`config.mk`:
```
export PLATFORM = asap7
export DESIGN_NAME = record_engine
export DESIGN_NICKNAME = d
export VERILOG_FILES = /design/src/rtl/record_engine.sv
export SDC_FILE = /design/constraint.sdc
export NUM_CORES = 1
export LEC_CHECK = 0
export CAP_MARGIN = 15
export CORE_MARGIN = 1
export CORE_UTILIZATION = 40
export CORNER = BC
export CTS_BUF_LIST = BUFx16f_ASAP7_75t_R
export DETAILED_ROUTE_END_ITERATION = 10
export DONT_BUFFER_PORTS = 1
export SLEW_MARGIN = 20
export SYNTH_ARGS = -nofsm -noshare
export SYNTH_HDL_FRONTEND = slang
export SYNTH_SLANG_ARGS = --single-unit
```
`constraint.sdc`:
```
# times in ps, capacitances in fF
create_clock -name i_clk -period 330 [get_ports i_clk]
set_input_delay 33 -clock i_clk [delete_from_list [all_inputs] [get_ports i_clk]]
set_output_delay 33 -clock i_clk [all_outputs]
set_load 1 [all_outputs]
```
`src/rtl/record_engine.sv`:
```
// Record engine: buffers codec samples in a small FIFO and streams them to consecutive
// SDRAM word addresses of the chunk chosen by the control core, then reports the length.
module record_engine #(
    parameter logic [22:0] CHUNK_WORDS = 23'h100000,
    parameter int          FIFO_DEPTH  = 16
) (
    input  logic        i_clk,
    input  logic        i_rst,
    input  logic        i_start,
    input  logic [22:0] i_select,
    input  logic        i_pause,
    input  logic        i_stop,
    output logic        o_done,
    input  logic        i_smp_valid,
    input  logic [15:0] i_smp_data,
    output logic        o_mem_write,
    output logic [22:0] o_mem_addr,
    output logic [15:0] o_mem_wdata,
    input  logic        i_mem_wait,
    output logic [22:0] o_rec_len,
    output logic        o_overflow
);

    localparam int          AW      = $clog2(FIFO_DEPTH);
    localparam logic [AW:0] PTR_ONE = {{AW{1'b0}}, 1'b1};

    typedef enum logic [2:0] {
        S_IDLE,
        S_REC,
        S_DRAIN,
        S_DONE,
        S_ABORT
    } state_t;

    state_t      r_state;
    state_t      w_next_state;
    logic        r_start_q;
    logic [22:0] r_base;
    logic [22:0] r_acc_cnt;
    logic [22:0] r_wr_cnt;
    logic        r_overflow;
    logic [AW:0] r_wr_ptr;
    logic [AW:0] r_rd_ptr;
    logic [15:0] r_fifo [FIFO_DEPTH];

    logic w_active;
    logic w_empty;
    logic w_full;
    logic w_mem_write;
    logic w_mem_done;
    logic w_accept;
    logic w_push;
    logic w_drop;
    logic w_begin;
    logic w_flush;

    // Pointers carry one extra wrap bit so full and empty are distinguishable.
    assign w_empty  = (r_wr_ptr == r_rd_ptr);
    assign w_full   = (r_wr_ptr[AW-1:0] == r_rd_ptr[AW-1:0]) && (r_wr_ptr[AW] != r_rd_ptr[AW]);
    assign w_active = (r_state == S_REC) || (r_state == S_DRAIN);

    // During an abort only the already-presented write is kept alive until it is taken.
    assign w_mem_write = (w_active && !w_empty) || (r_state == S_ABORT);
    assign w_mem_done  = w_mem_write && !i_mem_wait;

    assign w_accept = (r_state == S_REC) && i_start && i_smp_valid && !i_pause && !i_stop
                      && (r_acc_cnt < CHUNK_WORDS);
    assign w_push   = w_accept && (!w_full || w_mem_done);
    assign w_drop   = w_accept && w_full && !w_mem_done;

    always_comb begin
        // NOTE: every signal written here gets a default first, so no path infers a latch.
        w_next_state = r_state;
        w_begin      = 1'b0;
        w_flush      = 1'b0;
        case (r_state)
            S_IDLE: begin
                if (i_start && !r_start_q) begin
                    w_next_state = S_REC;
                    w_begin      = 1'b1;
                end
            end
            S_REC, S_DRAIN: begin
                if (!i_start) begin
                    if (w_mem_write && i_mem_wait) begin
                        w_next_state = S_ABORT;
                    end else begin
                        w_next_state = S_IDLE;
                        w_flush      = 1'b1;
                    end
                end else if (r_state == S_REC) begin
                    if (i_stop || (r_acc_cnt == CHUNK_WORDS)) begin
                        w_next_state = S_DRAIN;
                    end
                end else if (w_empty) begin
                    w_next_state = S_DONE;
                end
            end
            S_DONE: begin
                if (!i_start) begin
                    w_next_state = S_IDLE;
                end
            end
            S_ABORT: begin
                if (!i_mem_wait) begin
                    w_next_state = S_IDLE;
                    w_flush      = 1'b1;
                end
            end
            default: begin
                w_next_state = S_IDLE;
                w_flush      = 1'b1;
            end
        endcase
    end

    always_ff @(posedge i_clk or posedge i_rst) begin
        if (i_rst) begin
            r_state    <= S_IDLE;
            r_start_q  <= 1'b0;
            r_base     <= '0;
            r_acc_cnt  <= '0;
            r_wr_cnt   <= '0;
            r_overflow <= 1'b0;
            r_wr_ptr   <= '0;
            r_rd_ptr   <= '0;
        end else begin
            // NOTE: non-blocking assignments so every register samples pre-edge values.
            r_state   <= w_next_state;
            r_start_q <= i_start;

            if (w_begin) begin
                r_base <= i_select;
            end

            if (w_begin) begin
                r_acc_cnt <= '0;
            end else if (w_push) begin
                r_acc_cnt <= r_acc_cnt + 23'd1;
            end

            if (w_begin) begin
                r_wr_cnt <= '0;
            end else if (w_mem_done) begin
                r_wr_cnt <= r_wr_cnt + 23'd1;
            end

            if (w_begin) begin
                r_overflow <= 1'b0;
            end else if (w_drop) begin
                r_overflow <= 1'b1;
            end

            if (w_begin || w_flush) begin
                r_wr_ptr <= '0;
                r_rd_ptr <= '0;
            end else begin
                if (w_push) begin
                    r_wr_ptr <= r_wr_ptr + PTR_ONE;
                end
                if (w_mem_done) begin
                    r_rd_ptr <= r_rd_ptr + PTR_ONE;
                end
            end
        end
    end

    // NOTE: the sample storage has no reset; the pointers alone define which entries are valid.
    always_ff @(posedge i_clk) begin
        if (w_push) begin
            r_fifo[r_wr_ptr[AW-1:0]] <= i_smp_data;
        end
    end

    assign o_done      = (r_state == S_DONE);
    assign o_rec_len   = o_done ? r_wr_cnt : '0;
    assign o_overflow  = r_overflow;
    assign o_mem_write = w_mem_write;
    // Address and data are forced to zero when no write is requested (unwritten FIFO slots are X).
    assign o_mem_addr  = w_mem_write ? (r_base + r_wr_cnt) : '0;
    assign o_mem_wdata = w_mem_write ? r_fifo[r_rd_ptr[AW-1:0]] : '0;

endmodule

```
==> results.toml, run 1 <==
[drt]
wl_per_cell_um = 2.628
vias_per_cell = 7.857
antenna_violating_nets_post_route = 0
drtPass1Iterations = 4
detailroute.wirelength.m4_um = 691
routedLengthm2_um = 2649
vias = 20850
dr.first_iter.drc_count = 511
wl_um = 6974
post-route-drc-count = 0
route.m3.wl_um = 3501

[critical_path]
path_max_fanout = 6
endpoint_kind = "output pin"
path_depth_of_the_worst_reg2reg_path = 7
worstPathArrival_ps = 289
cell_by_cell_listing_of_the_critical_path = "XNOR2x2, OR4x1, OR4x1, NAND2x1, XOR2x2, AND2x4"
reg2reg_to = "r_fifo[14][15]"
crit_type = "flip-flop to output pin"
crit_start = "r_base[11]"
timing.critical_path.slowest_stage_cell = "DFFASRHQNx1"
crit_required_ps = 297
r2r-start = "r_state[0]"
critPathLaunchType = "flip-flop"
setup.reg_to_reg.worst_slack_ps = 26
dominant_cell_type_by_count_on_the_critical_path = "OR4x1"
crit_end = "o_mem_addr[12]"
worst_path_largest_cell_delay_ps = 66

[final_layout]
design.final.nets = 2444
insertedDiodeCount = 0
utilization_pct = 43.80
layout-drive-gt1-share_pct = 25.05
area_overhead_vs_synth_pct = 8.427

[pwr]
p_leak_nw = 207.5
pwr_density_cell_nw_per_um2 = 15280
max-vdd-ir-drop_mv = 6.110

[clock_network]
worstSkewPairLatency_ps = 62
clock_pin_slew_on_the_worst_setup_and_hold_paths_ps = 20
cts_htree_levels = 1
tritoncts = "done"
clock_tree.buffer_depth = 3
tritoncts_num_sinks = 340
clockRootBuffer = "BUFx16f"
cts_made_buffers = 20

[synthesis]
ys_async_sr_fraction_pct = 24.71
ys_types = 40
syn-cell-area_um2 = 278.2
ys.warnings.count = 1
yosys_register_bits = 340
synth_cells = 2295
synth-seq-area-share_pct = 38.28
ys.flop_type = "DFFHQNx1"
postSynthAreaPerCell_um2 = 0.1212

[global_route]
first_global_vias = 18240
grt_first_pass_wirelength_um = 10180
gr-total-overflow = 0
maximum_number_of_pins_on_one_net_before_global_route_repair = 69
grt_util_all_layers_pct = 9.850

[timing]
fmax_mhz = 3109
relSlewSlack_pct = 48.98
timing.clock.skew_ps = 7.656
worstMarginPinSlew_ps = 163.3
period_minus_slack_ps = 321.7
final.setup.worst_slack_ps = 8.342
rsz_0062_raised_after_global_routing = "yes"
finalHoldViolations = 0
final.period_utilization_pct = 97.47
final-setup-viol-count = 0
slew_viol_final = 0

[floorplanning]
floorplan.io_pins = 111
die_w_um = 28.37
placementRows = 97
initial_core_util_pct = 40.39
die_boundary_height_um = 28.37
fp.dieArea_um2 = 805.0
core_um2 = 688.7

[flow_run]
drv_cap = 0

[place]
hpwl_um = 4388
port_buffers = 0
post-place-ws_ps = 31.81
weighted_congestion_reported_at_the_end_of_routability_driven_placement = 0.5624

[min_path]
hold_path.class = "primary input to flip-flop"
hold_path.startpoint = "i_start"
worst_hold_path.num_cells = 3

[outcome]
run_status = "complete, no violations"
[stage by stage]
step / instance area [um^2] / power [mW] / hold slack, ps / setup TNS (ps) / std cells
after floorplan: 281.8 / 3.117 / 23.03 / 0 / 2378
after global placement: 278.9 / 3.191 / 24.96 / 0 / 2467
after detailed placement: 278.9 / 3.195 / 24.74 / 0 / 2467
after CTS: 297.2 / 4.522 / 0.4067 / 0 / 2621
after global routing: 301.6 / 4.737 / 1.742 / -7.975 / 2654
final: 301.6 / 4.608 / 4.538 / 0 / 2654
[worst max-delay path, delay by kind of cell (launching register included)]
kind | cells | cell delay (ps)
XOR/XNOR | 2 | 65
AND/OR/NAND/NOR | 4 | 93
flip-flops | 1 | 66
[how the worst min path moves through the flow]
stage	slack [ps]	end
6_report	5	r_start_q
3_3_place_gp	25	r_start_q
4_1_cts	0.4	r_start_q
2_1_floorplan	23	r_start_q
5_1_grt	2	r_start_q
3_5_place_dp	25	r_start_q
[area by class of cell]
class / instances / area, um^2
fill: 3438 / 387.1
multi-input combinational: 1447 / 143.4
sequential: 340 / 106.5
timing repair buffer: 207 / 19.51
inverter: 297 / 13.05
tap: 243 / 7.086
clock buffer: 21 / 6.736
tie: 84 / 3.674
clock inverter: 15 / 1.720
[metal layers]
metal	part of all wire (%)	vias to the layer above	GRT usage, %
M1	-	7850	-
M2	38	11620	23.34
M3	50	1279	20.76
M4	9.9	102	2.187
M5	1.9	0	1.421
M6	0	0	0
M7	0	-	0
[cell usage after synthesis, types with 5 or more instances]
cell | count | area (um^2)
AND3x1 | 330 | 28.87
INVx1 | 297 | 12.99
AO21x1 | 284 | 24.84
DFFHQNx1 | 256 | 74.65
BUFx2 | 205 | 14.94
NAND2x1 | 204 | 17.85
OA211x2 | 152 | 17.73
OR3x1 | 94 | 8.223
DFFASRHQNx1 | 84 | 31.84
OA21x2 | 53 | 5.409
AND2x2 | 51 | 4.461
NOR2x1 | 43 | 3.762
XOR2x2 | 33 | 5.293
XNOR2x2 | 29 | 4.651
OAI21x1 | 27 | 3.149
AND4x1 | 22 | 2.245
OR4x1 | 21 | 2.143
OR2x2 | 18 | 1.575
AOI21x1 | 14 | 1.633
AOI211x1 | 11 | 1.925
OR5x1 | 9 | 1.050
AO211x2 | 6 | 1.400
AO221x1 | 6 | 0.8748
MAJx2 | 6 | 0.7873
OAI22x1 | 6 | 0.8748
BUFx3 | 5 | 0.4374
OA22x2 | 5 | 0.7290
[layout by cell type (no fill, tap or decap), types with 5 or more instances in the layout]
master and instances:
NAND2x1 204, BUFx3 87, OR5x1 9, BUFx12f 5
AND3x1 330, OAI22x1 6, OR3x1 93, MAJx2 6
AND4x1 21, DFFASRHQNx1 84, DFFHQNx1 256, AO211x2 6
XOR2x2 33, AO21x1 284, INVx2 10, OA211x2 152
OR4x1 21, BUFx16f 23, OAI21x1 27, NOR2x1 43
AND2x2 50, BUFx6f 14, BUFx2 92, OA21x2 53
INVx1 295, TIEHIx1 84, AO221x1 6, XNOR2x2 29
OR2x2 18, OA22x2 5, AOI21x1 14, AOI211x1 11
[what timing repair did]
item                                   4_1_cts  5_1_grt
endpoints found under the hold margin      324        0
setup endpoints to repair                   23       22
cloned                                       1        7
gates resized for setup                     26       31
setup buffers                               25       26
hold buffers                                92        0
pin swaps                                    4        4
[cell families after synthesis]
logic type / after synthesis / synth area share [%]
AO/OA/AOI/OAI: 575 / 21.77
XOR/XNOR: 64 / 3.700
adder cells (fa/ha/maj): 7 / 0.3564
buffers and inverters: 507 / 10.20
flip-flops: 340 / 38.28
other: 1 / 0.01572
AND/OR/NAND/NOR: 801 / 25.68
[report_power, final]
part,internal [mW],switching [mW]
registers,1.61,0.140
logic,0.864,0.773
clock network,0.610,0.611
total,3.08,1.52
[sequential cells by signal, indices dropped and copies added, names as in the netlist]
signal,count
r_fifo,256
r_acc_cnt,23
r_base,23
r_wr_cnt,23
r_rd_ptr,5
r_wr_ptr,5
r_state,3
o_overflow,1
r_start_q,1
(Power assumes the default switching activity.)
==> inputs of run 2 (changes only) <==
--- a/config.mk
+++ b/config.mk
@@ -5,7 +5,6 @@
 export SDC_FILE = /design/constraint.sdc
 export NUM_CORES = 1
 export LEC_CHECK = 0
-export CAP_MARGIN = 15
 export CORE_MARGIN = 1
 export CORE_UTILIZATION = 40
 export CORNER = BC
==> constraint.sdc (replaced) <==
# times in ps, capacitances in fF
create_clock -name i_clk -period 390 [get_ports i_clk]
set_input_delay 39 -clock i_clk [delete_from_list [all_inputs] [get_ports i_clk]]
set_output_delay 39 -clock i_clk [all_outputs]
set_load 1 [all_outputs]
==> run 2 against run 1 <==
  * Register-to-register slack improved by 42 ps
  * Via count fell by 4.1%
  * Sequential power fell by 14%
  * First-iteration DRC count fell by 7.6%
==> results.toml, run 2 (same netlist as run 1, synthesis figures left out) <==
[floorplanning]
core_um2 = 688.7
initial_core_util_pct = 40.39
die_boundary_height_um = 28.37
floorplan.io_pins = 111
die_w_um = 28.37
fp.dieArea_um2 = 805.0
placementRows = 97

[timing]
fin_tns_setup_ps = 0
rsz_0062_raised_after_global_routing = "no"
period_minus_slack_ps = 383.6
relSlewSlack_pct = 23.46
final-setup-viol-count = 0
fmax_mhz = 2607
worstMarginPinSlew_ps = 244.9
timing.clock.skew_ps = 6.806
final.period_utilization_pct = 98.35
slew_viol_final = 0
finalHoldViolations = 0

[global_route]
maximum_number_of_pins_on_one_net_before_global_route_repair = 91
grt_util_all_layers_pct = 9.442
grt_first_pass_wirelength_um = 9813
gr-total-overflow = 0
first_global_vias = 17750

[pwr]
p_leak_nw = 189.2
max-vdd-ir-drop_mv = 6.083
power_mw = 3.761
pwr_density_cell_nw_per_um2 = 12990

[critical_path]
worst_path_largest_cell_delay_ps = 66
path_max_fanout = 90
crit_type = "flip-flop to output pin"
critPathLaunchType = "flip-flop"
worstPathArrival_ps = 345
crit_required_ps = 351
number_of_buffers_and_inverters_on_the_critical_path = 1
worst_path_dominant_cell_family = "compound AO/OA/AOI/OAI gates"
endpoint_kind = "output pin"
timing.critical_path.slowest_stage_cell = "DFFASRHQNx1"
cell_by_cell_listing_of_the_critical_path = "BUFx6f, OA211x2, OR3x1, AND3x1, OA21x2"

[place]
hpwl_um = 4286
port_buffers = 0
weighted_congestion_reported_at_the_end_of_routability_driven_placement = 0.5670

[outcome]
run_status = "complete, no violations"

[clock_network]
clock_pin_slew_on_the_worst_setup_and_hold_paths_ps = 15
tritoncts_num_sinks = 340
worstSkewPairLatency_ps = 58
cts_made_buffers = 19
cts_htree_levels = 1
clock_tree.buffer_depth = 3
tritoncts = "done"
clockRootBuffer = "BUFx16f"

[drt]
post-route-drc-count = 0
wl_per_cell_um = 2.560
wl_um = 6519
dr.first_iter.drc_count = 472
drtPass1Iterations = 4
vias = 20000
antenna_violating_nets_post_route = 0
vias_per_cell = 7.853

[final_layout]
fillCellCount = 3485
largest_reg_flops = 256
insertedDiodeCount = 0
mostFrequentLayoutCells = "AND3x1, INVx1, AO21x1, DFFHQNx1, NAND2x1"
design.final.nets = 2338
multi_input_comb_area_um2 = 143.3
most_common_cell_after_layout_fill_and_taps_aside = "AND3x1"
area_overhead_vs_synth_pct = 4.051
seq_area_um2 = 106.5
layout-drive-gt1-share_pct = 21.36

[min_path]
hold_path.class = "primary input to flip-flop"

[flow_run]
drv_cap = 0
## run 2: layer usage
layer  global-route usage, %  share of wire [%]  wire (um)
M2                     22.60                 40       2587
M3                     19.70                 49       3204
M4                     2.120                9.4        611
M5                     1.367                1.8        115
M6                         0                  0          0
M7                         0                  0          0
## run 2: worst min-delay path, stage by stage
cell    delay (ps)
BUFx2           11
OR2x2           15
OA21x2          11
## run 2: final timing paths
check,start,to,slack [ps],cells past startpoint
max in group asynchronous,i_rst,r_rd_ptr[0],299,3
hold reg to reg,r_acc_cnt[21],r_acc_cnt[21],40,1
min in group asynchronous,i_rst,r_base[21],6,2
setup / recovery,r_rd_ptr[0],o_mem_wdata[0],6,5
setup reg to reg,r_state[2],r_fifo[10][11],68,6
hold / removal,i_select[1],r_base[1],6,3
## run 2: final cells by class
class / count / share of cell area [%]
multi-input combinational: 1447 / 49.51
tie: 84 / 1.269
timing repair buffer: 102 / 2.821
tap: 243 / 2.448
clock inverter: 11 / 0.2367
sequential: 340 / 36.79
clock buffer: 22 / 2.438
inverter: 297 / 4.493
## run 2: what timing repair did
action / 4_1_cts / 5_1_grt
resized for setup: 0 / 0
hold buffers: 72 / 0
setup buffers: 0 / 0
endpoints found under the hold margin: 293 / 0
## run 2: where the power goes
part | leakage (nW) | total [mW] | internal (mW) | switching, mW
sequential | 51.1 | 1.51 | 1.36 | 0.150
combinational | 130 | 1.24 | 0.652 | 0.585
clock | 7.58 | 1.01 | 0.524 | 0.488
## run 2: through the flow
step / cell area [um^2] / std cells / utilization [%] / setup slack (ps) / hold WS (ps)
floorplan: 281.8 / 2378 / - / 95.03 / 29.03
CTS: 289.5 / 2546 / 42.03 / 13.51 / 1.790
global route: 289.5 / 2546 / 42.03 / 5.848 / 3.025
detailed placement: 276.5 / 2441 / 40.14 / 70.24 / 30.52
global placement: 276.5 / 2441 / 40.14 / 75.16 / 30.60
finish: 289.5 / 2546 / 42.03 / 6.423 / 5.998
==> inputs of run 3 (changes only) <==
==> constraint.sdc (replaced) <==
# times in ps, capacitances in fF
create_clock -name i_clk -period 450 [get_ports i_clk]
set_input_delay 45 -clock i_clk [delete_from_list [all_inputs] [get_ports i_clk]]
set_output_delay 45 -clock i_clk [all_outputs]
set_load 1 [all_outputs]
==> run 3 against run 2 <==
  * Sequential cell count is the same
  * Largest power group unchanged
  * Sequential power shrank 13%
  * Critical path type unchanged
  * Cell count shrank 0.31%
  * Critical endpoint is now o_mem_wdata[14]
  * Sequential share of layout area hardly changed
  * Critical path depth up 2
  * Via count shrank 0.28%
  * Die area unchanged
  * Power down 14%
  * Count of clock-buffer cells in the layout shrank 3
  * Highest routed layer unchanged
  * Register-to-register slack improved by 28 ps
==> results.toml, run 3 (same netlist as run 1, synthesis figures left out) <==
[final_layout]
fillCellCount = 3438
largest_reg_flops = 256
design.final.nets = 2330
area_overhead_vs_synth_pct = 4.088
most_common_cell_after_layout_fill_and_taps_aside = "AND3x1"
insertedDiodeCount = 0
layout-drive-gt1-share_pct = 21.09
mostFrequentLayoutCells = "AND3x1, INVx1, AO21x1, DFFHQNx1, NAND2x1"
layout.cells.non_filler = 2538

[timing]
final.period_utilization_pct = 94.93
period_minus_slack_ps = 427.2
fmax_mhz = 2341
rsz_0062_raised_after_global_routing = "no"
timing.clock.skew_ps = 7.363
timing.hold.ws_ps = 8.801
slew_viol_final = 0
final-setup-viol-count = 0
worstMarginPinSlew_ps = 209.0
finalHoldViolations = 0
relSlewSlack_pct = 34.68
fin_tns_setup_ps = 0
final.setup.worst_slack_ps = 22.80

[drt]
antenna_violating_nets_post_route = 0
vias = 19940
post-route-drc-count = 0
wl_per_cell_um = 2.603
dr.first_iter.drc_count = 443
vias_per_cell = 7.857
drtPass1Iterations = 5
wl_um = 6606

[critical_path]
crit_type = "flip-flop to output pin"
crit_required_ps = 405
path_max_fanout = 109
endpoint_kind = "output pin"
worstPathArrival_ps = 382
critPathLaunchType = "flip-flop"

[place]
hpwl_um = 4201
weighted_congestion_reported_at_the_end_of_routability_driven_placement = 0.5655
port_buffers = 0
numPlacedInstances = 2434
post-place-ws_ps = 100.2

[min_path]
hold_path.class = "primary input to flip-flop"

[pwr]
max-vdd-ir-drop_mv = 5.626
p_leak_nw = 190.5
pwr_density_cell_nw_per_um2 = 11110
power_mw = 3.218

[clock_network]
cts_post_setup_buffers_inserted = 0
tritoncts = "done"
clock_tree.buffer_depth = 3
clock_pin_slew_on_the_worst_setup_and_hold_paths_ps = 16
worstSkewPairLatency_ps = 59
clockRootBuffer = "BUFx16f"
cts_made_buffers = 19
tritoncts_num_sinks = 340
cts_htree_levels = 1

[global_route]
first_global_vias = 17520
gr-total-overflow = 0
grt_util_all_layers_pct = 9.504
grt_first_pass_wirelength_um = 9839
maximum_number_of_pins_on_one_net_before_global_route_repair = 262

[floorplanning]
fp.dieArea_um2 = 805.0
initial_core_util_pct = 40.39
die_boundary_height_um = 28.37
die_w_um = 28.37
placementRows = 97
core_um2 = 688.7
floorplan.io_pins = 111

[outcome]
run_status = "complete, no violations"

[flow_run]
drv_cap = 0
## run 3: changes by cell type in the layout (fill, tap and decap cells not counted), sizes merged
cell	change
BUF	-11
INV	+3
## run 3: critical path: stages, from the launching register on
cell and delay, ps:
DFFASRHQNx1 56, BUFx24 31, BUFx24 47, NAND2x2 27
OA211x2 25, OR3x1 13, AND3x1 20, OA21x2 19
## run 3: path summary, 6_finish.rpt
kind	from	end	slack [ps]	cells past startpoint
min reg2reg	r_acc_cnt[21]	r_acc_cnt[21]	41	1
min in group asynchronous	i_rst	r_base[16]	11	4
min	i_select[16]	r_base[16]	9	3
max reg2reg	r_state[2]	r_fifo[12][15]	95	6
max in group asynchronous	i_rst	r_base[9]	380	5
max	r_rd_ptr[0]	o_mem_wdata[14]	23	7
## run 3: per-stage QoR
stage                     area (um^2)  util, %
after floorplan                 281.8        -
after global placement          276.0    40.08
after detailed placement        276.0    40.08
after CTS                       287.8    41.78
after global routing            289.6    42.04
final                           289.6    42.04
## run 3: timing repair
action / 4_1_cts / 5_1_grt
hold buffers: 64 / 3
setup endpoints to repair: 0 / 16
resized for setup: 0 / 3
endpoints found under the hold margin: 276 / 15
## run 3: where the power goes
part	internal [mW]	switching, mW	total, mW
clock network	0.400	0.426	0.826
registers	1.18	0.130	1.31
logic	0.571	0.511	1.08
## run 3: per-layer routing
metal,wire length (um),global-route usage (%),share of wire [%]
M7,0,0,0
M6,0,0,0
M5,122,1.367,1.8
M4,595,1.851,9.0
M3,3237,19.52,49
M2,2650,23.38,40
## run 3: layout make-up
class / count / area, um^2 / area share [%]
tap: 243 / 7.086 / 2.447
multi-input combinational: 1447 / 143.5 / 49.55
inverter: 297 / 13.01 / 4.491
timing repair buffer: 94 / 8.763 / 3.026
clock inverter: 14 / 0.9769 / 0.3373
tie: 84 / 3.674 / 1.269
clock buffer: 19 / 6.094 / 2.105
sequential: 340 / 106.5 / 36.78
